### src/rtl/shift_pkg.sv
// Shared encodings for the 8-bit shifter stage and its command sequencer.
package shift_pkg;

  localparam logic [2:0] OP_NOP  = 3'b000;
  localparam logic [2:0] OP_LOAD = 3'b001;
  localparam logic [2:0] OP_LSL  = 3'b010;
  localparam logic [2:0] OP_LSR  = 3'b011;
  localparam logic [2:0] OP_ASR  = 3'b100;

  localparam logic [1:0] CMD_LOAD = 2'b00;
  localparam logic [1:0] CMD_LSL  = 2'b01;
  localparam logic [1:0] CMD_LSR  = 2'b10;
  localparam logic [1:0] CMD_ASR  = 2'b11;

  localparam int unsigned DATA_W  = 8;
  localparam int unsigned MAX_STEP = 3;

  typedef enum logic [1:0] {
    IDLE  = 2'b00,
    LOAD  = 2'b01,
    SHIFT = 2'b10,
    DONE  = 2'b11
  } state_t;

  // A load-only command carries no shift direction, so it maps to NOP.
  function automatic logic [2:0] cmd_to_shop(input logic [1:0] c);
    case (c)
      CMD_LSL: return OP_LSL;
      CMD_LSR: return OP_LSR;
      CMD_ASR: return OP_ASR;
      default: return OP_NOP;
    endcase
  endfunction

endpackage

### src/rtl/seq_step_calc.sv
// Greedy step splitter: takes up to 3 bits from the remaining shift amount.
module seq_step_calc
  import shift_pkg::*;
(
  input  logic [2:0] rem,
  output logic [1:0] step,
  output logic [2:0] rem_next,
  output logic       last
);

  always_comb begin
    step     = (rem > 3'(MAX_STEP)) ? 2'(MAX_STEP) : rem[1:0];
    rem_next = rem - {1'b0, step};
    last     = (rem_next == 3'd0);
  end

endmodule

### src/rtl/shift_seq8.sv
// Command sequencer for the 8-bit shifter: one LOAD, then greedy <=3-bit shift steps,
// with a done pulse in the cycle the shifter's registered output holds the result.
module shift_seq8
  import shift_pkg::*;
(
  input  logic       clk,
  input  logic       reset_n,
  input  logic       cmd_valid,
  output logic       cmd_ready,
  input  logic [1:0] cmd_op,
  input  logic [2:0] cmd_amt,
  input  logic [7:0] cmd_data,
  output logic [2:0] sh_op,
  output logic [1:0] sh_shamt,
  output logic [7:0] sh_din,
  output logic       busy,
  output logic       done
);

  state_t     state, state_nx;
  logic [2:0] rem;
  logic [2:0] dir;
  logic [7:0] data_q;

  logic [1:0] step;
  logic [2:0] rem_next;
  logic       last;
  logic       accept;

  seq_step_calc u_step (
    .rem      (rem),
    .step     (step),
    .rem_next (rem_next),
    .last     (last)
  );

  assign cmd_ready = (state == IDLE) || (state == DONE);
  assign accept    = cmd_valid && cmd_ready;

  always_ff @(posedge clk or negedge reset_n) begin
    if (!reset_n) begin
      state  <= IDLE;
      rem    <= '0;
      dir    <= OP_NOP;
      data_q <= '0;
    end else begin
      state <= state_nx;
      if (accept) begin
        data_q <= cmd_data;
        rem    <= (cmd_op == CMD_LOAD) ? 3'd0 : cmd_amt;
        dir    <= cmd_to_shop(cmd_op);
      end else if (state == SHIFT) begin
        rem <= rem_next;
      end
    end
  end

  always_comb begin
    state_nx = state;
    case (state)
      IDLE:    state_nx = accept ? LOAD : IDLE;
      LOAD:    state_nx = (rem != 3'd0) ? SHIFT : DONE;
      SHIFT:   state_nx = last ? DONE : SHIFT;
      DONE:    state_nx = accept ? LOAD : IDLE;
      default: state_nx = IDLE;
    endcase
  end

  // Moore outputs only: nothing on cmd_* reaches sh_* without a register in between.
  always_comb begin
    sh_op    = OP_NOP;
    sh_shamt = 2'b00;
    sh_din   = data_q;
    busy     = 1'b0;
    done     = 1'b0;
    case (state)
      LOAD: begin
        sh_op = OP_LOAD;
        busy  = 1'b1;
      end
      SHIFT: begin
        sh_op    = dir;
        sh_shamt = step;
        busy     = 1'b1;
      end
      DONE:    done = 1'b1;
      default: ;
    endcase
  end

endmodule

### config.mk
export PLATFORM = asap7
export DESIGN_NAME = shift_seq8
export DESIGN_NICKNAME = d
export VERILOG_FILES = /design/src/rtl/shift_pkg.sv /design/src/rtl/seq_step_calc.sv /design/src/rtl/shift_seq8.sv
export SDC_FILE = /design/constraint.sdc
export NUM_CORES = 1
export LEC_CHECK = 0
export BUFFER_PORTS_ARGS = -buffer_cell BUFx2_ASAP7_75t_R
export CAP_MARGIN = 20
export CORE_ASPECT_RATIO = 1.1
export CORE_MARGIN = 3
export CORE_UTILIZATION = 51
export CORNER = TC
export CTS_CLUSTER_DIAMETER = 50
export DETAILED_ROUTE_END_ITERATION = 10
export PLACE_DENSITY = 0.87
export SYNTH_ARGS = -nofsm -noshare
export SYNTH_HDL_FRONTEND = slang
export SYNTH_HIERARCHICAL = 1
export SYNTH_MINIMUM_KEEP_SIZE = 0
export SYNTH_SLANG_ARGS = --single-unit
### constraint.sdc
# times in ps, capacitances in fF
create_clock -name clk -period 300 [get_ports clk]
set_clock_uncertainty 20 [all_clocks]
set_input_delay 60 -clock clk [delete_from_list [all_inputs] [get_ports clk]]
set_output_delay 60 -clock clk [all_outputs]
set_load 2 [all_outputs]
[Yosys cells after proc, flatten, opt, wreduce, memory -nomap -nowiden]
Index checks and enable logic that the tools add are counted.
Operators by class
  add/subtract/negate cells: 1
  reductions and logical operators: 9
  eq/ne operators: 6
  muxes and demuxes: 13
  magnitude comparators: 1
Operators with widths (count)
  two-way mux 3 bit: 3
  one-hot mux 3 bit (3 select lines): 1
  == test 2 bit, second input constant: 4
  one-hot mux 2 bit (3 select lines): 1
  one-hot mux 3 bit (2 select lines): 1
  two-way mux 1 bit: 5
  == test 2 x 1 -> 1 bit, second input constant: 2
  logical NOT 2 bit: 2
  two-way mux 2 bit: 2
  OR reduction 2 bit: 2
  greater-than comparator 3 x 2 -> 1 bit, second input constant: 1
  logical NOT 3 bit: 1
  nonzero test 3 bit: 1
  subtractor 3 x 2 -> 3 bit: 1
  nonzero test 2 bit: 1
  logical AND 1 bit: 1
  logical OR 1 bit: 1
Storage, ports and cells
  bits of input ports: 16
  bits in registers: 16

[Longest topological paths before layout]
Gate-level depths: netlist of the first run.
  depth after elaboration: 6
  gate-level depth with buffers: 5

[Modules after synthesis]
Netlist of the first run, hierarchy kept.
Modules (own cells, without submodules)
  shift_seq8: area each 13.049 um2, cells each 92, instances 1
  seq_step_calc: area each 0.729 um2, cells each 7, instances 1

[Least setup slack after synthesis of the first run]
OpenSTA, ideal clock, no wires.
  kind: register to output
  from: reg state[1]
  to: out busy
  data required time: 220.0 ps
  data arrival time: 168.0 ps
  stages on the path, launching flop included: 5
  slack: 52.0 ps
  buffers on the path: 2
  cells stage by stage: DFFASRHQNx1 BUFx6f XNOR2x1 BUFx6f INVx1
On the way
  cells in the longest elaborated chain, start to end: 3
  elaborated cells between the ends (all ways): 4
  those cells by class: 2 x eq/ne; 1 x mux; 1 x reduce/logical
RTL lines
  start, declared: line shift_seq8.sv:20  | state_t state, state_nx;
  start signal, assigned: line shift_seq8.sv:47  | state <= state_nx;
  == test 2 bit / == test 2 x 1 -> 1 bit (equally long branches): line shift_seq8.sv:76  | case (state)
  OR reduction 2 bit (no source line) (*)
  two-way mux 1 bit (*): line shift_seq8.sv:76
  end, declared: line shift_seq8.sv:16  | output logic busy,
Mark *: on every way between the ends. The rest lies on a longest branch, timed or not.

[Worst setup path after layout of the first run]
  from: reg state[0]
  to: out sh_op[0]
On the way
  cells in the longest elaborated chain, start to end: 2
  elaborated cells between the ends (all ways): 3
  those cells by class: 2 x eq/ne; 1 x mux
RTL lines
  == test 2 bit / == test 2 x 1 -> 1 bit (equally long branches): line shift_seq8.sv:76
  one-hot mux 3 bit (2 select lines) (*): line shift_seq8.sv:76
  end, declared: line shift_seq8.sv:13  | output logic [2:0] sh_op,
Marked as above.

==> impl_results.md, run 1 <==
* Die Y at 11.45 um
* Non-Filler Instances at 192
* Post-DP HPWL at 284.3 um
* Worst path top cell family by delay: buffers and inverters
* Combinational family with the most area after synthesis: simple AND/OR/NAND/NOR gates
* Num CTS Buffers at 3
* RSZ-0062 raised after global routing: yes
* Achievable Freq at 3.326 GHz
* Core ar. at 25.21 um2
* Die extent in x at 10.96 um
* GRT overflow at 0
* Pleak at 12.61 nW
* Worst Tran Pin Value at 70.89 ps
* Violated checks: negative setup slack
* XOR/XNOR share of the synthesized area at 3.704%
* Post-route setup slack at -0.6437 ps
* Initial Util at 54.66%
* Critical path cell sequence: BUFx3 -> INVx1 -> AO21x1 -> BUFx3
* GRT Total Usage at 3.220%
* Share of layout cells above drive strength 1 at 48.70%
* Die ar. at 125.4 um2
* Vias/cell at 5.661
* Critical Path Sink: sh_op[0]
* Run status: finished, violations left
* R2R Path End: rem[0]
* Post-Route Utilization at 73.57%
* Clock Latency Late Sink at 44 ps
* Slew headroom at 77.85%
* 1st-iter DRT viols at 13
* R2r setup slk at 24 ps
* Synth cell types at 24
* CTS tree: built
* Final wirelength at 348 um
* Max clock buf depth at 2
* Final Max Slew Viols at 0
* Cell count after synthesis at 99
* Compound-Gate Fraction of Synth Area at 18.62%
* Number of synthesized register bits at 16
* Area added between synthesis and finish at 34.60%
* IO Pins at 32
* WP data required at 220 ps
* Yosys warning total at 33
* Critical path origin: state[0]
* Area after DPL at 17.48 um2
* Maximum vdd drop at 10.14 mV
* Cells after DPL at 181
* # fillers at 127
* Commonest non-fill, non-tap cell in the layout: BUFx2
* Adder-cell share of the synthesized area at 0%
* Crit path launch type: flip-flop
* Pwr dens at 24250 nW/um2
* Row count at 19
* Arrival time at the worst endpoint at 221 ps
* Ant. Diodes at 0
* Crit end category: primary output
* Post-Syn Area at 13.78 um2
* Drt pass-1 iters at 2
* # DRC at 0
* Port buffer count at 31
* Setup violators final at 1
* CP Buf/Inv Count at 3
* WHS at 11.18 ps
* Tightest Hold Check Type: in -> async
* Commonest non-fill, non-tap cells in the layout: BUFx2, AND3x1, DFFASRHQNx1, TIEHIx1, INVx1
* WL/cell at 1.813 um
* # H-tree levels at 1
* Design area at 18.55 um2
* WP depth at 4
* Crit-path slowest cell: DFFASRHQNx1
* Clk slew on worst S/H paths at 29 ps
* Vias post-DR at 1087
* Largest net degree at the start of global routing at 18
* First-pass GRT wire length at 518 um
* Root Buffer: BUFx2
* # nets final at 171
* Routability cong. at 0.4818
* Post-synthesis simple-gate area fraction at 22.01%
* Mean Syn Cell Area at 0.1392 um2
* Most frequent CP cell: BUFx3
* Max Cap Violations at 0
* Worst path max stage delay at 69 ps
* Critical-path maximum fanout at 11
* Period utilization at 100.2%
* Vias in the first global route at 1110
* Seq/Total Area, Yosys at 44.02%
* R2R depth at 5
* Worst setup path class: reg -> out
* R2r startpoint: state[1]
* Final worst path period need at 300.6 ps
* # clock sinks at 16
* Antenna Violating Nets Remaining at 0
* Hold violation count in the final report at 0
cell type report:
type | count | area (um2) | share of cell area, %
Clock buffer | 4 | 0.3937 | 2.123
Inverter | 20 | 0.9477 | 5.110
Multi-Input combinational cell | 56 | 6.109 | 32.94
Sequential cell | 16 | 6.065 | 32.70
Tap cell | 38 | 1.108 | 5.975
Tie cell | 16 | 0.6998 | 3.774
Timing Repair Buffer | 42 | 3.222 | 17.37
kinds of logic after synthesis:
kind of cell,count (synthesis)
AND/OR/NAND/NOR,32
buffers and inverters,26
AO/OA/AOI/OAI,21
flip-flops,16
XOR/XNOR,3
other,1
registers in the layout, summed over array words and instances (netlist names):
signal,count
dir,3
rem,3
sh_din,8
state,2
worst min path at each step:
stage	start	end	slack [ps]	cells after the start
global route	reset_n	dir[2]	12	2
finish	reset_n	dir[2]	11	2
CTS	reset_n	dir[0]	13	2
global placement	dir[1]	dir[1]	37	1
floorplan	reset_n	dir[0]	19	0
detailed placement	dir[1]	dir[1]	40	1
where the power goes:
part	switching [mW]	internal, mW
clock	0.0200	0.0214
sequential	0.0160	0.103
combinational	0.145	0.145
total	0.181	0.269
timing repair:
item,4_1_cts,5_1_grt
hold buffers,1,0
pin swaps,1,1
cloned,0,0
gates resized for setup,3,2
endpoints found under the hold margin,16,0
setup buffers,3,3
setup endpoints to repair,6,4
per-layer routing:
metal  wire (um)  global-route usage (%)  up-vias
M6             0                       0        0
M7             0                       0        -
M4            43                   2.072       31
M3           170                   6.626       75
M2            90                   4.703      567
M1             -                       -      414
M5            43                   2.451        0
metrics by stage:
step	worst slack, ps	power, mW	setup TNS, ps
final	-0.6437	0.4497	-0.6437
after global routing	-7.001	0.4667	-7.001
after CTS	-0.1318	0.4365	-0.1318
after detailed placement	30.44	0.3813	0
after global placement	31.76	0.3765	0
after floorplan	51.95	0.3225	0
synth_stat cells:
cell type | instances | area (um2)
NAND2x1 | 1 | 0.08748
XNOR2x2 | 1 | 0.1604
INVx2 | 1 | 0.05832
AO21x1 | 2 | 0.1750
XNOR2x1 | 1 | 0.1750
BUFx6f | 3 | 0.4374
AND3x1 | 18 | 1.575
BUFx2 | 2 | 0.1458
XOR2x1 | 1 | 0.1750
TIEHIx1 | 1 | 0.04374
AND4x2 | 2 | 0.2333
INVx1 | 19 | 0.8311
OA211x2 | 1 | 0.1166
OA21x2 | 3 | 0.3062
OR2x2 | 3 | 0.2624
AOI21x1 | 3 | 0.3499
AND2x4 | 1 | 0.1458
BUFx3 | 1 | 0.08748
DFFASRHQNx1 | 16 | 6.065
AND4x1 | 4 | 0.4082
AO21x2 | 9 | 0.9185
AO211x2 | 3 | 0.6998
NOR2x1 | 2 | 0.1750
NAND2x2 | 1 | 0.1458
(Power assumes the default switching activity.)
==> run 2, diff against run 1 <==
Clock period 300 ps to 334 ps, I/O delays scaled along.
==> impl_results.md, run 2 (synthesized netlist as in run 1, its figures left out) <==
* Run status: finished clean
* Area added between synthesis and finish at 28.36%
* Area of the multi-input gates at 6.094 um2 (-0.24%)
* Maximum vdd drop at 9.146 mV (-9.8%)
* Post-route setup slack at 19.15 ps (+19.79 ps)
* Net Sw Frac at 41.68% (+1.5 points)
* # nets final at 162 (-5.3%)
* Arrival time at the worst endpoint at 228 ps (+7 ps)
* WP data required at 247 ps (+27 ps)
* Clock Latency Late Sink at 44 ps (about the same)
* Setup_tns at 0 ps (+0.6437 ps)
* Post-CTS setup buffers at 0 (-3)
* Achievable Freq at 3.176 GHz
* GRT Total Usage at 3.188% (-0.033 points)
* Setup violators final at 0 (-1)
* Final worst path period need at 314.9 ps
* Comb power frac at 61.5% (-2.9 points)
* Commonest non-fill, non-tap cell in the layout: BUFx2
* Slew headroom at 78.07% (+0.23 points)
* Vias/cell at 5.650 (-0.20%)
* Core ar. at 25.21 um2 (unchanged)
* Vias post-DR at 1034 (-4.9%)
* # clock sinks at 16 (unchanged)
* Crit path launch type: flip-flop
* Root Buffer: BUFx2
* Post-CTS sizing at 0 (-3)
* Reg power frac at 28.3% (+1.9 points)
* # H-tree levels at 1 (unchanged)
* Ant. Diodes at 0 (unchanged)
* WL/cell at 1.836 um (+1.3%)
* Final Max Slew Viols at 0 (unchanged)
* RSZ-0062 raised after global routing: no
* Routability cong. at 0.4847 (+0.60%)
* Critical-path maximum fanout at 9 (-2)
* Crit end category: primary output
* Max clock buf depth at 2 (unchanged)
* Share of layout cells above drive strength 1 at 43.45% (-5.3 points)
* R2R depth at 3 (-2)
* CTS tree: built
* Psw at 152.3 uW (-16%)
* Num CTS Buffers at 3 (unchanged)
* Die ar. at 125.4 um2 (unchanged)
* FF/Latch Area at 6.065 um2 (unchanged)
* DP Worst Slack at 56.07 ps (+25.63 ps)
* Period utilization at 94.27%
* Largest net degree at the start of global routing at 18 (unchanged)
* First-pass GRT wire length at 505 um (-2.5%)
* Post-DP HPWL at 283.1 um (-0.42%)
* Hold violation count in the final report at 0 (unchanged)
* Die Y at 11.45 um (unchanged)
* Max Cap Violations at 0 (unchanged)
* Final wirelength at 336 um (-3.4%)
* Pwr dens at 20670 nW/um2 (-15%)
* Port buffer count at 31 (unchanged)
* Clk slew on worst S/H paths at 28 ps (about the same)
* Clk network pwr share at 10.1% (+0.9 points)
* Initial Util at 54.66% (unchanged)
* Die extent in x at 10.96 um (unchanged)
* Cts hold-fix bufs at 0 (-1)
* R2R Path End: rem[1]
* Antenna Violating Nets Remaining at 0 (unchanged)
* Max reg flops at 8 (unchanged)
* # DRC at 0 (unchanged)
* Internal at 213.1 uW (-21%)
* Worst setup path class: reg -> out
* # fillers at 151 (+19%)
* Tightest Hold Check Type: in -> async
* Worst Tran Pin Value at 70.16 ps (-0.7232 ps)
* Vias in the first global route at 985 (-11%)
* Pleak at 11.56 nW (-8.3%)
* Row count at 19 (unchanged)
* IO Pins at 32 (unchanged)
* R2r startpoint: state[1]
* R2r setup slk at 76 ps (+52 ps)
* 1st-iter DRT viols at 31 (+18)
* Commonest non-fill, non-tap cells in the layout: BUFx2, INVx1, AND3x1
* GRT overflow at 0 (unchanged)
* Drt pass-1 iters at 2 (unchanged)
* Post-Route Utilization at 70.16% (-3.4 points)
==> run 2: worst max-delay path, stage by stage (launching register included) <==
cell         delay (ps)
DFFASRHQNx1          72
INVx1                43
AND3x1               32
AO21x1               16
BUFx2                21
==> run 2: final cells by class <==
class	count	share of cell area [%]
clock buffer	4	2.226
inverter	20	5.029
multi-input combinational	56	34.46
sequential	16	34.30
tap	38	6.265
tie	16	3.957
timing repair buffer	33	13.77
==> run 2: layer usage <==
layer,share of wire (%),wire (um),up-vias,global-route usage [%]
M1,-,-,399,-
M2,25,83,543,4.942
M3,51,170,65,6.367
M4,13,45,27,2.261
M5,10,35,0,2.136
M6,0,0,0,0
M7,0,0,-,0
==> run 2: how the worst max path moves through the flow <==
stage             start       end  slack (ps)  cells after the start
3_3_place_gp   state[1]      busy          62                      3
2_1_floorplan  state[1]      busy          79                      4
6_report       state[1]  sh_op[0]          19                      4
5_1_grt        state[1]  sh_op[0]          12                      4
3_5_place_dp   state[1]      busy          56                      3
4_1_cts        state[1]      busy           3                      3
==> run 2: per-stage QoR <==
stage | area, um2 | instances | hold WS [ps] | power (mW)
after floorplan | 14.43 | 114 | 25.64 | 0.2897
after global placement | 17.31 | 179 | 37.38 | 0.3272
after detailed placement | 17.31 | 179 | 42.13 | 0.3329
after CTS | 17.70 | 183 | 4.352 | 0.3689
after global routing | 17.69 | 183 | 4.274 | 0.3817
final | 17.69 | 183 | 4.052 | 0.3655
==> run 2: power by group through the flow <==
stage | clock network (mW) | logic (mW) | registers (mW)
floorplan | 0 | 0.186 | 0.104
global placement | 0 | 0.222 | 0.105
detailed placement | 0 | 0.226 | 0.107
CTS | 0.0370 | 0.227 | 0.105
global route | 0.0384 | 0.238 | 0.105
finish | 0.0370 | 0.225 | 0.104
